$ cat src/rtl/grey_step_decoder_pkg.sv
// Shared types and helpers for the Gray-coded LED bus (counter tile and decoder).
package grey_step_decoder_pkg;

  localparam int unsigned GRAY_MAX_W = 32;

  typedef enum logic {
    ST_ACQ  = 1'b0,
    ST_LOCK = 1'b1
  } state_e;

  localparam logic DIR_UP = 1'b1;
  localparam logic DIR_DN = 1'b0;

  // Gray to binary; zero-extended narrower words convert correctly.
  function automatic logic [GRAY_MAX_W-1:0] gray2bin(input logic [GRAY_MAX_W-1:0] g);
    logic [GRAY_MAX_W-1:0] b;
    b[GRAY_MAX_W-1] = g[GRAY_MAX_W-1];
    for (int i = GRAY_MAX_W - 2; i >= 0; i--) begin
      b[i] = b[i+1] ^ g[i];
    end
    return b;
  endfunction

endpackage

$ cat src/rtl/grey_step_decoder_sync.sv
// WIDTH x STAGES synchronizer bank for the asynchronous Gray word.
module grey_step_decoder_sync #(
  parameter int unsigned WIDTH  = 8,
  parameter int unsigned STAGES = 2
) (
  input  logic             clk,
  input  logic             rst_n,
  input  logic [WIDTH-1:0] i_d,
  output logic [WIDTH-1:0] o_q
);

  logic [WIDTH-1:0] r_stage [STAGES];

  always_ff @(posedge clk or negedge rst_n) begin
    if (!rst_n) begin
      for (int i = 0; i < int'(STAGES); i++) begin
        r_stage[i] <= '0;
      end
    end else begin
      r_stage[0] <= i_d;
      for (int i = 1; i < int'(STAGES); i++) begin
        r_stage[i] <= r_stage[i-1];
      end
    end
  end

  assign o_q = r_stage[STAGES-1];

endmodule

$ cat src/rtl/grey_step_decoder.sv
// Gray bus receiver: synchronize, validate +/-1 steps, lock on a direction, emit counts.
module grey_step_decoder
  import grey_step_decoder_pkg::*;
#(
  parameter int unsigned WIDTH       = 8,
  parameter int unsigned SYNC_STAGES = 2,
  parameter int unsigned LOCK_COUNT  = 4,
  parameter int unsigned ERR_CNT_W   = 4
) (
  input  logic                 clk,
  input  logic                 rst_n,
  input  logic [WIDTH-1:0]     gray_in,
  output logic [WIDTH-1:0]     bin_out,
  output logic                 bin_valid,
  output logic                 dir,
  output logic                 locked,
  output logic                 step_err,
  output logic [ERR_CNT_W-1:0] err_cnt
);

  localparam int unsigned RUN_W = $clog2(LOCK_COUNT + 1);

  logic [WIDTH-1:0]     w_g_s;
  logic [WIDTH-1:0]     r_g_prev;
  logic [WIDTH-1:0]     w_b_new;
  logic [WIDTH-1:0]     w_b_old;
  logic                 w_change;
  logic                 w_up;
  logic                 w_dn;
  logic                 w_legal;
  logic                 w_step_dir;
  logic [RUN_W-1:0]     w_run_inc;

  state_e               r_state;
  logic [RUN_W-1:0]     r_run;
  logic [WIDTH-1:0]     r_bin_out;
  logic                 r_bin_valid;
  logic                 r_dir;
  logic                 r_locked;
  logic                 r_step_err;
  logic [ERR_CNT_W-1:0] r_err_cnt;

  grey_step_decoder_sync #(
    .WIDTH  (WIDTH),
    .STAGES (SYNC_STAGES)
  ) u_sync (
    .clk   (clk),
    .rst_n (rst_n),
    .i_d   (gray_in),
    .o_q   (w_g_s)
  );

  // Change detect and step classification against the last seen word.
  assign w_change   = (w_g_s != r_g_prev);
  assign w_b_new    = WIDTH'(gray2bin(GRAY_MAX_W'(w_g_s)));
  assign w_b_old    = WIDTH'(gray2bin(GRAY_MAX_W'(r_g_prev)));
  assign w_up       = (w_b_new == WIDTH'(w_b_old + WIDTH'(1)));
  assign w_dn       = (w_b_new == WIDTH'(w_b_old - WIDTH'(1)));
  assign w_legal    = w_up | w_dn;
  assign w_step_dir = w_up ? DIR_UP : DIR_DN;
  assign w_run_inc  = RUN_W'(r_run + RUN_W'(1));

  always_ff @(posedge clk or negedge rst_n) begin
    if (!rst_n) begin
      r_state     <= ST_ACQ;
      r_g_prev    <= '0;
      r_run       <= '0;
      r_bin_out   <= '0;
      r_bin_valid <= 1'b0;
      r_dir       <= 1'b0;
      r_locked    <= 1'b0;
      r_step_err  <= 1'b0;
      r_err_cnt   <= '0;
    end else begin
      r_bin_valid <= 1'b0;
      r_step_err  <= 1'b0;
      if (w_change) begin
        r_g_prev <= w_g_s;
        case (r_state)
          ST_ACQ: begin
            if (!w_legal) begin
              r_run <= '0;
            end else if ((r_run == '0) || (w_step_dir == r_dir)) begin
              r_run <= w_run_inc;
              r_dir <= w_step_dir;
              if (w_run_inc == RUN_W'(LOCK_COUNT)) begin
                r_state     <= ST_LOCK;
                r_bin_out   <= w_b_new;
                r_bin_valid <= 1'b1;
                r_locked    <= 1'b1;
              end
            end else begin
              // Reversal restarts the run counting this step as the first.
              r_run <= RUN_W'(1);
              r_dir <= w_step_dir;
              if (LOCK_COUNT == 1) begin
                r_state     <= ST_LOCK;
                r_bin_out   <= w_b_new;
                r_bin_valid <= 1'b1;
                r_locked    <= 1'b1;
              end
            end
          end
          ST_LOCK: begin
            if (w_legal && (w_step_dir == r_dir)) begin
              r_bin_out   <= w_b_new;
              r_bin_valid <= 1'b1;
            end else begin
              r_step_err <= 1'b1;
              if (r_err_cnt != '1) begin
                r_err_cnt <= ERR_CNT_W'(r_err_cnt + ERR_CNT_W'(1));
              end
              r_run    <= '0;
              r_locked <= 1'b0;
              r_state  <= ST_ACQ;
            end
          end
          default: r_state <= ST_ACQ;
        endcase
      end
    end
  end

  assign bin_out   = r_bin_out;
  assign bin_valid = r_bin_valid;
  assign dir       = r_dir;
  assign locked    = r_locked;
  assign step_err  = r_step_err;
  assign err_cnt   = r_err_cnt;

endmodule

$ cat config.mk
export PLATFORM = asap7
export DESIGN_NAME = grey_step_decoder
export DESIGN_NICKNAME = d
export VERILOG_FILES = /design/src/rtl/grey_step_decoder_pkg.sv /design/src/rtl/grey_step_decoder_sync.sv /design/src/rtl/grey_step_decoder.sv
export SDC_FILE = /design/constraint.sdc
export NUM_CORES = 1
export LEC_CHECK = 0
export BUFFER_PORTS_ARGS = -buffer_cell BUFx2_ASAP7_75t_R
export CAP_MARGIN = 20
export CORE_UTILIZATION = 64
export CORNER = BC
export DETAILED_ROUTE_END_ITERATION = 10
export GPL_TIMING_DRIVEN = 0
export HOLD_SLACK_MARGIN = 2.0
export PLACE_DENSITY_LB_ADDON = 0.1
export SYNTH_ARGS = -nofsm -noshare
export SYNTH_HDL_FRONTEND = slang
export SYNTH_HIERARCHICAL = 1
export SYNTH_MINIMUM_KEEP_SIZE = 0
export SYNTH_SLANG_ARGS = --single-unit
$ cat constraint.sdc
# times in ps, capacitances in fF
create_clock -name clk -period 455 [get_ports clk]
set_input_delay 91 -clock clk [delete_from_list [all_inputs] [get_ports clk]]
set_output_delay 91 -clock clk [all_outputs]
set_load 2 [all_outputs]
; Word level (Yosys, flattened, before mapping)
; Cells that the tools add are included.
[word_totals]
reg_bits = 44
inputBits = 10
word_cells = 75
[op_classes]
addsub = 4
n_eq_ne = 11
mux = 24
bitwise = 17
reduce_logical = 8
[op_table]
columns = op, count
row1 = 2-to-1 mux 8 bit, 4
row2 = == test 8 bit, 2
row3 = case mux 8 bit (2 select lines), 1
row4 = bitwise XOR 1 bit, 14
row5 = 2-to-1 mux 1 bit, 13
row6 = AND reduction 5 bit, 2
row7 = 2-to-1 mux 3 bit, 3
row8 = "adder 8 x 1 -> 8 bit, second input constant", 1
row9 = "inequality test 2 bit, second input constant", 4
row10 = inequality test 8 bit, 1
row11 = "subtractor 8 x 1 -> 8 bit, second input constant", 1
row12 = case mux 3 bit (2 select lines), 1
row13 = "adder 4 x 1 -> 4 bit, second input constant", 1
row14 = "inequality test 4 bit, second input constant", 1
row15 = case mux 1 bit (2 select lines), 2
row16 = AND reduction 4 bit, 1
row17 = "adder 3 x 1 -> 3 bit, second input constant", 1
row18 = "== test 3 bit, second input constant", 1
row19 = zero test 3 bit, 1
row20 = AND reduction 3 bit, 1
row21 = "inequality test 2 x 1 -> 1 bit, second input constant", 1
row22 = NOT 1 bit, 2
row23 = AND reduction 2 bit, 1
row24 = == test 1 bit, 1
row25 = 3 further kinds, 3

; Logic depth before layout (Yosys ltp)
; Gate-level depths: netlist of run 1.
[depth]
word_depth = 16
ltp_mapped = 13
mapped_depth_nobuf = 11

; Hierarchy
; The synthesis of run 1 kept the hierarchy.
[modules_own_cells]
columns = module, instances, cells_each, area_per_inst_um2
row1 = grey_step_decoder, 1, 210, 29.962
row2 = grey_step_decoder_sync, 1, 41, 7.859

; Worst setup path after synthesis of run 1
; No wires, ideal clock.
[synth_timing]
kind = register to register
start = reg u_sync.r_stage, in the netlist u_sync/o_q[7]
end = reg r_run[1]
setup_ps = 14.6
t_arrival_ps = 308.0
required_ps = 440.4
setup_slack_ps = 132.4
stages_incl_launch_ff = 14
path_buffers = 2
period_less_slack_ps = 322.6
path_cell_list = DFFASRHQNx1 > INVx3 > BUFx2 > XNOR2x1 > XNOR2x1 > XNOR2x2 > XNOR2x1 > XNOR2x1 > AND5x2 > AND3x1 > AO21x2 > BUFx6f > AND5x1 > AO21x2
[synth_between]
elab_chain_len = 14
elab_cells_between_ends = 20
classes_between = eq/ne (5) / mux (4) / bitwise (8) / reduce/logical (3)
[synth_rtl]
columns = item, line_no
row1 = "start, declared", grey_step_decoder_sync.sv:12  ; logic [WIDTH-1:0] r_stage [STAGES];
row2 = "start signal, assigned by index", grey_step_decoder_sync.sv:22  ; r_stage[i] <= r_stage[i-1];
row3 = bitwise XOR 1 bit (7 in a row), grey_step_decoder_pkg.sv:19  ; b[i] = b[i+1] ^ g[i];
row4 = == test 8 bit, grey_step_decoder.sv:57  ; assign w_up = (w_b_new == WIDTH'(w_b_old + WIDTH'(1)));
row5 = 2-to-1 mux 1 bit, grey_step_decoder.sv:60  ; assign w_step_dir = w_up ? DIR_UP : DIR_DN;
row6 = == test 1 bit, "grey_step_decoder.sv:83, grey_step_decoder.sv:105"
row7 = logical OR 1 bit, grey_step_decoder.sv:83  ; end else if ((r_run == '0) || (w_step_dir == r_dir)) begin
row8 = 2-to-1 mux 3 bit, grey_step_decoder.sv:83
row9 = 2-to-1 mux 3 bit, grey_step_decoder.sv:81  ; if (!w_legal) begin
row10 = case mux 3 bit (2 select lines), grey_step_decoder.sv:79  ; case (r_state)
row11 = "end signal, assigned", grey_step_decoder.sv:84  ; r_run <= w_run_inc;
row12 = "end, declared", grey_step_decoder.sv:35  ; logic [RUN_W-1:0] r_run;
; Several ways; a longest one is shown, not always the timed one.
; A chain may end at the register's enable or synchronous reset.

; Worst setup path in the final report of run 1
[layout_timing]
start = reg u_sync.r_stage, in the netlist u_sync/o_q[7]
end = reg r_bin_out[3], in the netlist bin_out[3]
[layout_between]
elab_chain_len = 13
elab_cells_between_ends = 24
classes_between = eq/ne (7) / mux (6) / bitwise (8) / reduce/logical (3)
[layout_rtl]
columns = item, line_no
row1 = bitwise XOR 1 bit (7 in a row), grey_step_decoder_pkg.sv:19
row2 = == test 8 bit, grey_step_decoder.sv:57
row3 = 2-to-1 mux 1 bit, grey_step_decoder.sv:60
row4 = == test 1 bit, "grey_step_decoder.sv:83, grey_step_decoder.sv:105"
row5 = logical OR 1 bit or logical AND 1 bit (tied branches), "grey_step_decoder.sv:83, grey_step_decoder.sv:105"
row6 = inequality test 2 bit (no line) or inequality test 2 x 1 -> 1 bit (tied branches), n/a
row7 = AND reduction 5 bit (no line), n/a
row8 = "end signal, assigned", grey_step_decoder.sv:88  ; r_bin_out <= w_b_new;
row9 = "end signal, assigned", grey_step_decoder.sv:98  ; r_bin_out <= w_b_new;
row10 = "end signal, assigned", grey_step_decoder.sv:106  ; r_bin_out <= w_b_new;
row11 = "end, declared", grey_step_decoder.sv:36  ; logic [WIDTH-1:0] r_bin_out;
; Several ways; a longest one is shown, not always the timed one. The select of a mux whose other input is x is not followed.

==> impl_metrics.yaml, run 1 <==
run_status:
  outcome: "complete, no violations"
worst_setup_path:
  cpMaxStageDelayCell: "DFFASRHQNx1"
  path_common_cell: "XNOR2x1"
  worst_r2r_path_depth: 12
  r2r_slack_ps: 109
  reg2reg_to: "bin_out[3]"
  r2r_start: "u_sync/o_q[7]"
  setup.worst_path.end: "bin_out[3]"
  critPathLaunch: "u_sync/o_q[7]"
  startpoint_type: "flip-flop"
  crit_chain: "INVx3, BUFx2, XNOR2x1, XNOR2x1, XNOR2x2, XNOR2x1, XNOR2x1, AND5x2, AND3x1, AO21x2, NAND2x1, AO22x2"
  critical_path.max_fanout: 9
  worstSetupPathType: "reg -> reg"
  arrival_ps: 374
  critPathMaxStageDelay_ps: 49
  critPathRequiredTime_ps: 483
  critical_path.endpoint_type: "flip-flop"
yosys:
  yosysTopAreaCell: "DFFASRHQNx1"
  async_reset_ff_frac: 1.000
  synth_comb_area_leader: "XOR/XNOR gates"
  yosysWarnings: 33
  synthTopCellsByArea: "DFFASRHQNx1, XNOR2x2, XOR2x2, AND2x2, BUFx2"
  synthSimpleGateAreaFrac: 0.1492
  synth_area_um2: 37.82
  seq_area_frac_synth: 0.4410
  synth_area_per_cell_um2: 0.1507
  synth.most_common_cell: "DFFASRHQNx1"
  synth_cell_types: 35
  synth_seq_cells: 44
  synth_ff_type: "DFFASRHQNx1"
  synthXorXnorAreaFrac: 0.1635
  synthAdderAreaFrac: 0
  netlist_instances: 251
  synth_compound_area_frac: 0.1303
  synthTopCellsByCount: "DFFASRHQNx1, INVx1, BUFx2"
  yosysTopAreaCellShare: 0.4410
finish:
  diodes: 0
  drive_above_1_share: 0.4387
  layout.nets: 335
  area_growth_pct: 15.65
floorplan:
  die-height_um: 9.687
  die-area_um2: 93.84
  coreArea_um2: 57.56
  die_w_um: 9.687
  pin_count: 26
  initial_utilization: 0.6570
  rows: 28
clock_network:
  cts_tree: "done"
  post-cts-setup-buffer-count: 0
  cts_resized: 0
  cts_max_level: 2
  root_buffer: "BUFx2"
  clock_path_buffers: 2
  clock_latency_ps: 41
  cts_buffers: 5
  ctsHoldBuffers: 0
  clock-sinks: 44
  clk_transition_reported_paths_ps: 29
grt:
  use_m4: 0.02928
  grt_pass1_vias: 2120
  grt_most_used_layer: "M3"
  grt.m3_usage: 0.1612
  grt_overflow_total: 0
  grt_pass1_wl_um: 868
  track_usage: 0.07278
  use_m2: 0.1460
  grt_max_degree: 45
timing:
  max_freq_mhz: 2891
  relSlewSlack: 0.5442
  fin_crit_sh: 0.7602
  tightest_slew_ps: 145.9
  fin_crit_ps: 345.9
  fin_skew_ps: 4.461
  finalMaxSlewViolations: 0
  hold_violations: 0
  setup_tns_ps: 0
  finalSetupViolations: 0
  rsz0062_at_grt: "no"
route:
  post-route-drc-count: 0
  first_pass_iters: 3
  drt_iter0_markers: 20
  vias: 2162
  post_drt_wl_per_cell_um: 1.319
  via_per_inst: 5.660
  wirelength_um: 504
  final_antenna_net_count: 0
power_and_ir_drop:
  power_density_nw_per_um2: 6529
  vdd_drop_max_mv: 2.227
  p_leak_nw: 23.25
  finalPower_mw: 0.2856
worst_hold_path:
  hp-class: "reg -> reg"
  worstHoldStart: "u_sync/r_stage[8]"
placed_design:
  port_buffers: 25
  gp_congestion: 0.5311
  hpwl_um: 401
flow_run:
  maxCapViolations: 0
-- stage by stage --
step | utilization | worst slack [ps] | hold slack [ps] | cells | instance area, um2
global placement | 0.7490 | 117.8 | 34.39 | 374 | 43.11
floorplan | - | 132.4 | 34.25 | 293 | 39.66
CTS | 0.7599 | 111.1 | 34.38 | 382 | 43.74
detailed placement | 0.7490 | 116.7 | 34.52 | 374 | 43.11
finish | 0.7599 | 109.1 | 33.91 | 382 | 43.74
global route | 0.7599 | 100.8 | 35.67 | 382 | 43.74
-- layout by cell type (no fill, tap or decap), types with 2 or more instances in the layout --
cell type,instances
OR4x1,2
INVx1,26
INVx3,16
AOI22x1,5
XOR2x2,15
AO21x1,13
NOR2x1,5
NAND2x1,7
NAND3x1,2
TIEHIx1,44
NOR3x1,2
BUFx3,2
OR3x1,7
BUFx4f,2
AND2x2,16
AOI21x1,4
DFFASRHQNx1,44
AND4x1,5
XNOR2x1,6
BUFx2,50
OA21x2,12
AO22x2,4
AOI211x1,2
XNOR2x2,17
AND3x1,5
AO21x2,2
-- power by group --
group / switching (mW) / internal (mW) / total [mW]
combinational: 0.0492 / 0.0564 / 0.106
clock: 0.0493 / 0.0213 / 0.0706
sequential: 0.00418 / 0.105 / 0.109
total: 0.103 / 0.183 / 0.286
-- kinds of logic (layout without fill, tap and decap cells) --
logic type	after synthesis	count (layout)
AOI/OAI and AO/OA	44	44
xor gates and xnor gates	38	38
buffers and inverters	67	100
DFF	44	44
other	2	44
and+or+nand+nor	56	56
-- flip-flops by register name (all words and copies together) (netlist names) --
register,count
bin_out,8
r_g_prev,8
err_cnt,4
dir,1
locked,1
r_run,3
u_sync/o_q,8
bin_valid,1
step_err,1
u_sync/r_stage,8
r_state,1
-- critical path, delay by kind of cell (launching register included) --
kind	cells	cell delay, ps
DFF	1	49
buffers and inverters	2	24
and+or+nand+nor	3	69
AOI/OAI and AO/OA	2	48
xor gates and xnor gates	5	138
-- routing by layer --
metal	wire (um)	part of all wire	up-vias
M7	0	0	-
M6	0	0	0
M5	12	0.024	0
M4	43	0.085	15
M3	270	0.54	89
M2	178	0.35	1183
M1	-	-	875
-- layout make-up --
type	instances	area (um2)
tie	44	1.925
buffer	24	1.939
clock buffer	6	0.4374
clock inverter	2	0.1895
multi-input combinational	138	16.75
inverter	43	2.362
sequential	44	16.68
fill	296	13.82
tap	56	1.633
timing repair buffer	25	1.823
-- worst min path at each step --
stage	end	slack, ps	cells after the start
final	u_sync/o_q[0]	34	1
after global placement	u_sync/o_q[3]	34	1
after floorplan	u_sync/o_q[0]	34	1
after global routing	u_sync/o_q[0]	36	1
after detailed placement	u_sync/o_q[3]	35	1
after CTS	u_sync/o_q[0]	34	1
No activity file was read; power rests on OpenSTA's default activity.
==> inputs of run 2 (changes only) <==
Settings changed: CORE_UTILIZATION 64 to 54.
Clock period 455 ps to 315 ps, I/O delays scaled along.
==> run 2 against run 1 <==
  * Clock-buffer cell count grew 1
  * Critical path depth is the same
  * Via count grew 3.7%
  * Maximum frequency grew 10%
  * Sequential power grew 44%
  * Combinational power up 67%
  * Largest power group is now combinational cells
==> impl_metrics.yaml, run 2 (same netlist as run 1, synthesis figures left out) <==
timing:
  fin_crit_ps: 313.9
  rsz0062_at_grt: "yes"
  hold_violations: 0
  setup_tns_ps: 0
  fin_skew_ps: 4.096
  max_freq_mhz: 3185
  finalMaxSlewViolations: 0
  tightest_slew_ps: 139.6
  fin_crit_sh: 0.9966
  finalSetupViolations: 0
  relSlewSlack: 0.5637
route:
  post_drt_wl_per_cell_um: 1.314
  first_pass_iters: 3
  wirelength_um: 531
  via_per_inst: 5.552
  drt_iter0_markers: 36
  vias: 2243
  post-route-drc-count: 0
  final_antenna_net_count: 0
worst_setup_path:
  critPathMaxStageDelay_ps: 49
  crit_chain: "XOR2x2, XNOR2x2, BUFx3, XNOR2x2, AOI211x1, AND4x1, AO21x2, AND3x1, AO21x2, BUFx6f, OR4x1, AOI22x1"
  critPathLaunch: "r_g_prev[6]"
  critical_path.endpoint_type: "flip-flop"
  crit_family: "XOR/XNOR gates"
  r2r_start: "r_g_prev[6]"
  arrival_ps: 344
  cpMaxStageDelayCell: "DFFASRHQNx1"
  critPathRequiredTime_ps: 345
  worstSetupPathType: "reg -> reg"
  critical_path.max_fanout: 6
  startpoint_type: "flip-flop"
  path_buf_inv: 2
floorplan:
  die_w_um: 10.37
  die-height_um: 10.37
  rows: 30
  die-area_um2: 107.5
  pin_count: 26
  coreArea_um2: 67.36
  initial_utilization: 0.5615
worst_hold_path:
  hp-class: "in -> reg"
  worstHoldStart: "gray_in[7]"
power_and_ir_drop:
  vdd_drop_max_mv: 2.479
  p_leak_nw: 24.99
  power_density_nw_per_um2: 9798
  finalPower_mw: 0.4509
grt:
  grt_max_degree: 45
  grt_pass1_wl_um: 909
  track_usage: 0.06427
  grt_pass1_vias: 2143
  grt_overflow_total: 0
clock_network:
  cts_buffers: 5
  cts_tree: "done"
  cts_max_level: 2
  clock_latency_ps: 41
  clk_transition_reported_paths_ps: 29
  clock-sinks: 44
  clock_path_buffers: 2
  root_buffer: "BUFx2"
  ctsHoldBuffers: 0
finish:
  final_common_cell: "BUFx2"
  final_cell_area_um2: 46.01
  diodes: 0
  layout.nets: 353
  final_cell_mix: "BUFx2, DFFASRHQNx1, TIEHIx1"
  area_growth_pct: 21.66
  fin_util: 0.6831
  drive_above_1_share: 0.4797
placed_design:
  dpl_cell_area_um2: 43.58
  port_buffers: 25
  gp_congestion: 0.5210
  hpwl_um: 388.1
run_status:
  outcome: "complete, no violations"
flow_run:
  maxCapViolations: 0
## run 2: report_power, final
group	switching (mW)	leakage [nW]	internal (mW)
Combinational	0.0769	19.6	0.100
Sequential	0.00519	4.85	0.152
Clock	0.0680	0.538	0.0490
## run 2: layer usage
| layer | global-route usage | routed length, um | vias up |
|---|---|---|---|
| M2 | 0.1266 | 189 | 1225 |
| M5 | 0.01896 | 14 | 0 |
| M3 | 0.1436 | 292 | 86 |
| M1 | - | - | 913 |
| M6 | 0 | 0 | 0 |
| M7 | 0 | 0 | - |
| M4 | 0.02194 | 35 | 19 |
## run 2: stage by stage
stage          std cells  worst slack, ps  hold WS, ps
2_1_floorplan        293           -2.670        34.25
3_3_place_gp         378           -18.22        34.33
3_5_place_dp         378           -20.15        34.62
4_1_cts              400           0.1887        17.35
5_1_grt              404           -5.356        15.01
6_report             404            1.058        17.73
## run 2: final timing paths
kind | end | slack, ps | cells after the start
min in group asynchronous | u_sync/r_stage[11] | 46 | 1
setup / recovery | err_cnt[2] | 1 | 12
setup reg to reg | err_cnt[2] | 1 | 12
max in group asynchronous | bin_out[6] | 242 | 1
hold / removal | u_sync/r_stage[15] | 18 | 1
hold reg to reg | u_sync/o_q[5] | 33 | 1
## run 2: cell type report
class | count | area, um2
clock inverters | 1 | 0.07290
multi-input cells | 138 | 17.13
clock buffers | 7 | 0.6707
inverters | 43 | 2.362
well taps | 60 | 1.750
tie cells | 44 | 1.925
repair buffers | 48 | 3.820
flip-flops and latches | 44 | 16.68
fillers | 376 | 21.35
plain buffers | 19 | 1.604
## run 2: worst reg2reg max path, stage delays in order (launching register included)
cell	delay [ps]
DFFASRHQNx1	49
XOR2x2	31
XNOR2x2	34
BUFx3	18
XNOR2x2	24
AOI211x1	15
AND4x1	17
AO21x2	21
AND3x1	13
AO21x2	24
BUFx6f	18
OR4x1	28
AOI22x1	12
## run 2: repair_timing
action / CTS / global route
pin swaps: 14 / 8
setup endpoints to repair: 18 / 17
setup buffers: 14 / 8
resized for setup: 3 / 1
cloned: 2 / 0
==> inputs of run 3 (changes only) <==
Settings changed: SLEW_MARGIN set to 20, SYNTH_HIERARCHICAL 1 to unset, SYNTH_MINIMUM_KEEP_SIZE 0 to unset, TNS_END_PERCENT set to 10.
==> run 3 against run 2 <==
  * Clock-buffer cell count down 1
  * Clock power down 13%
  * Core utilization up 0.50 points
  * Final area up 0.73%
  * Power down 1.5%
  * Register-to-register slack better by 5 ps
  * Synthesized cell count down 0.40%
  * Global-route usage up 0.39 points
  * First-iteration DRC count down 5.6%
  * Maximum frequency up 1.7%
  * Non-clock buffer count down 9
  * Highest routed layer unchanged
==> impl_metrics.yaml, run 3 <==
yosys:
  async_reset_ff_frac: 1.000
  synth.most_common_cell: "DFFASRHQNx1"
  synth_comb_area_leader: "simple AND/OR/NAND/NOR gates"
  yosysWarnings: 1
  synth_seq_cells: 44
  yosysTopAreaCellShare: 0.4420
  synthAdderAreaFrac: 0
  synth_area_per_cell_um2: 0.1509
  synth_compound_area_frac: 0.1538
  synth_ff_type: "DFFASRHQNx1"
  netlist_instances: 250
  synth_cell_types: 31
  seq_area_frac_synth: 0.4420
  synthTopCellsByCount: "DFFASRHQNx1, INVx1, XNOR2x2"
  yosysTopAreaCell: "DFFASRHQNx1"
  synthSimpleGateAreaFrac: 0.1762
  synth_area_um2: 37.73
  synthTopCellsByArea: "DFFASRHQNx1, XNOR2x2, INVx1, OA21x2, OR3x1"
  synthXorXnorAreaFrac: 0.1569
worst_setup_path:
  arrival_ps: 337
  critPathRequiredTime_ps: 344
  critical_path.max_fanout: 6
  setup.worst_path.end: "bin_out[1]"
  startpoint_type: "flip-flop"
  worst_r2r_path_depth: 11
  r2r_slack_ps: 6
  r2r_start: "r_g_prev[7]"
  reg2reg_to: "bin_out[1]"
  critical_path.endpoint_type: "flip-flop"
  critPathLaunch: "r_g_prev[7]"
  crit_chain: "XOR2x1, XNOR2x2, XNOR2x1, OR3x1, AND5x1, OA211x2, AO22x2, AND5x2, BUFx6f, OR3x1, OA21x2"
  critPathMaxStageDelay_ps: 55
  worstSetupPathType: "reg -> reg"
  cpMaxStageDelayCell: "DFFASRHQNx1"
  path_common_cell: "OR3x1"
timing:
  max_freq_mhz: 3240
  fin_skew_ps: 4.141
  whs_ps: 16.73
  setup_tns_ps: 0
  tightest_slew_ps: 137.4
  fin_crit_sh: 0.9798
  rsz0062_at_grt: "yes"
  finalMaxSlewViolations: 0
  relSlewSlack: 0.5705
  fin_crit_ps: 308.6
  hold_violations: 0
  finalSetupViolations: 0
finish:
  diodes: 0
  final_cell_mix: "DFFASRHQNx1, TIEHIx1, INVx1"
  drive_above_1_share: 0.3824
  fin_cells: 413
  layout.nets: 362
  fin_util: 0.6881
  area_growth_pct: 22.84
  final_cell_area_um2: 46.35
power_and_ir_drop:
  p_leak_nw: 26.00
  power_density_nw_per_um2: 9583
  vdd_drop_max_mv: 2.627
placed_design:
  port_buffers: 25
  hpwl_um: 425.1
  gp_congestion: 0.5326
  dp_cells: 378
  dpl_cell_area_um2: 43.19
floorplan:
  coreArea_um2: 67.36
  die-area_um2: 107.3
  pin_count: 26
  die_w_um: 10.36
  initial_utilization: 0.5602
  die-height_um: 10.36
  rows: 30
grt:
  grt_pass1_wl_um: 967
  grt_pass1_vias: 2226
  grt_overflow_total: 0
  track_usage: 0.06820
  grt_max_degree: 45
clock_network:
  cts_max_level: 2
  cts_tree: "done"
  cts_buffers: 5
  clock-sinks: 44
  clock_path_buffers: 2
  ctsHoldBuffers: 0
  clk_transition_reported_paths_ps: 31
  root_buffer: "BUFx2"
  clock_latency_ps: 41
run_status:
  outcome: "complete, no violations"
route:
  wirelength_um: 572
  post-route-drc-count: 0
  via_per_inst: 5.722
  vias: 2363
  post_drt_wl_per_cell_um: 1.385
  first_pass_iters: 3
  final_antenna_net_count: 0
  drt_iter0_markers: 34
worst_hold_path:
  hp-class: "in -> reg"
flow_run:
  maxCapViolations: 0
run 3: stage by stage:
step	setup WS (ps)	total power, mW
floorplan	2.685	0.3105
global placement	-12.30	0.3295
detailed placement	-12.56	0.3309
CTS	0.4813	0.4403
global route	-1.820	0.4594
finish	6.375	0.4442
run 3: layout make-up:
class,count,area (um2)
Buffer,7,0.8748
Clock buffer,6,0.4374
Clock inverter,2,0.1895
Fill cell,378,21.01
Inverter,41,1.793
Multi-Input combinational cell,158,18.52
Sequential cell,44,16.68
Tap cell,60,1.750
Tie cell,44,1.925
Timing Repair Buffer,51,4.184
run 3: kinds of logic after synthesis:
logic type / Yosys count
flip-flops: 44
buffers and inverters: 48
AND/OR/NAND/NOR: 67
XOR/XNOR: 36
AO/OA/AOI/OAI: 54
other: 1
run 3: power by group:
part | switching, mW | internal (mW)
registers | 0.00806 | 0.152
logic | 0.0848 | 0.0981
clock network | 0.0709 | 0.0307
total | 0.164 | 0.280
run 3: worst min path at each step:
stage / from / endpoint / slack, ps / depth (start not counted)
6_report: gray_in[5] / u_sync.r_stage[13] / 17 / 1
5_1_grt: gray_in[6] / u_sync.r_stage[14] / 14 / 1
4_1_cts: gray_in[6] / u_sync.r_stage[14] / 16 / 1
3_5_place_dp: u_sync.r_stage[13] / u_sync.o_q[5] / 31 / 1
3_3_place_gp: u_sync.r_stage[13] / u_sync.o_q[5] / 31 / 1
2_1_floorplan: u_sync.r_stage[8] / u_sync.o_q[0] / 31 / 1
run 3: routing by layer:
layer,vias to the layer above,global-route usage,wire (um)
M1,963,-,-
M2,1299,0.1493,228
M3,80,0.1453,304
M4,21,0.01673,26
M5,0,0.02012,12
M6,0,0,0
M7,-,0,0
run 3: critical path, delay by kind of cell, from the launching register on:
family / cells / cell delay [ps]
and+or+nand+nor: 4 / 84
xor gates and xnor gates: 3 / 79
AOI/OAI and AO/OA: 3 / 61
buffers and inverters: 1 / 16
DFF: 1 / 55
run 3: repair_timing:
| action | 4_1_cts | 5_1_grt |
|---|---|---|
| endpoints found under the setup margin | 14 | 13 |
| pin swaps | 6 | 17 |
| setup buffers | 20 | 6 |
| gates cloned | 0 | 1 |
| gates resized for setup | 1 | 2 |
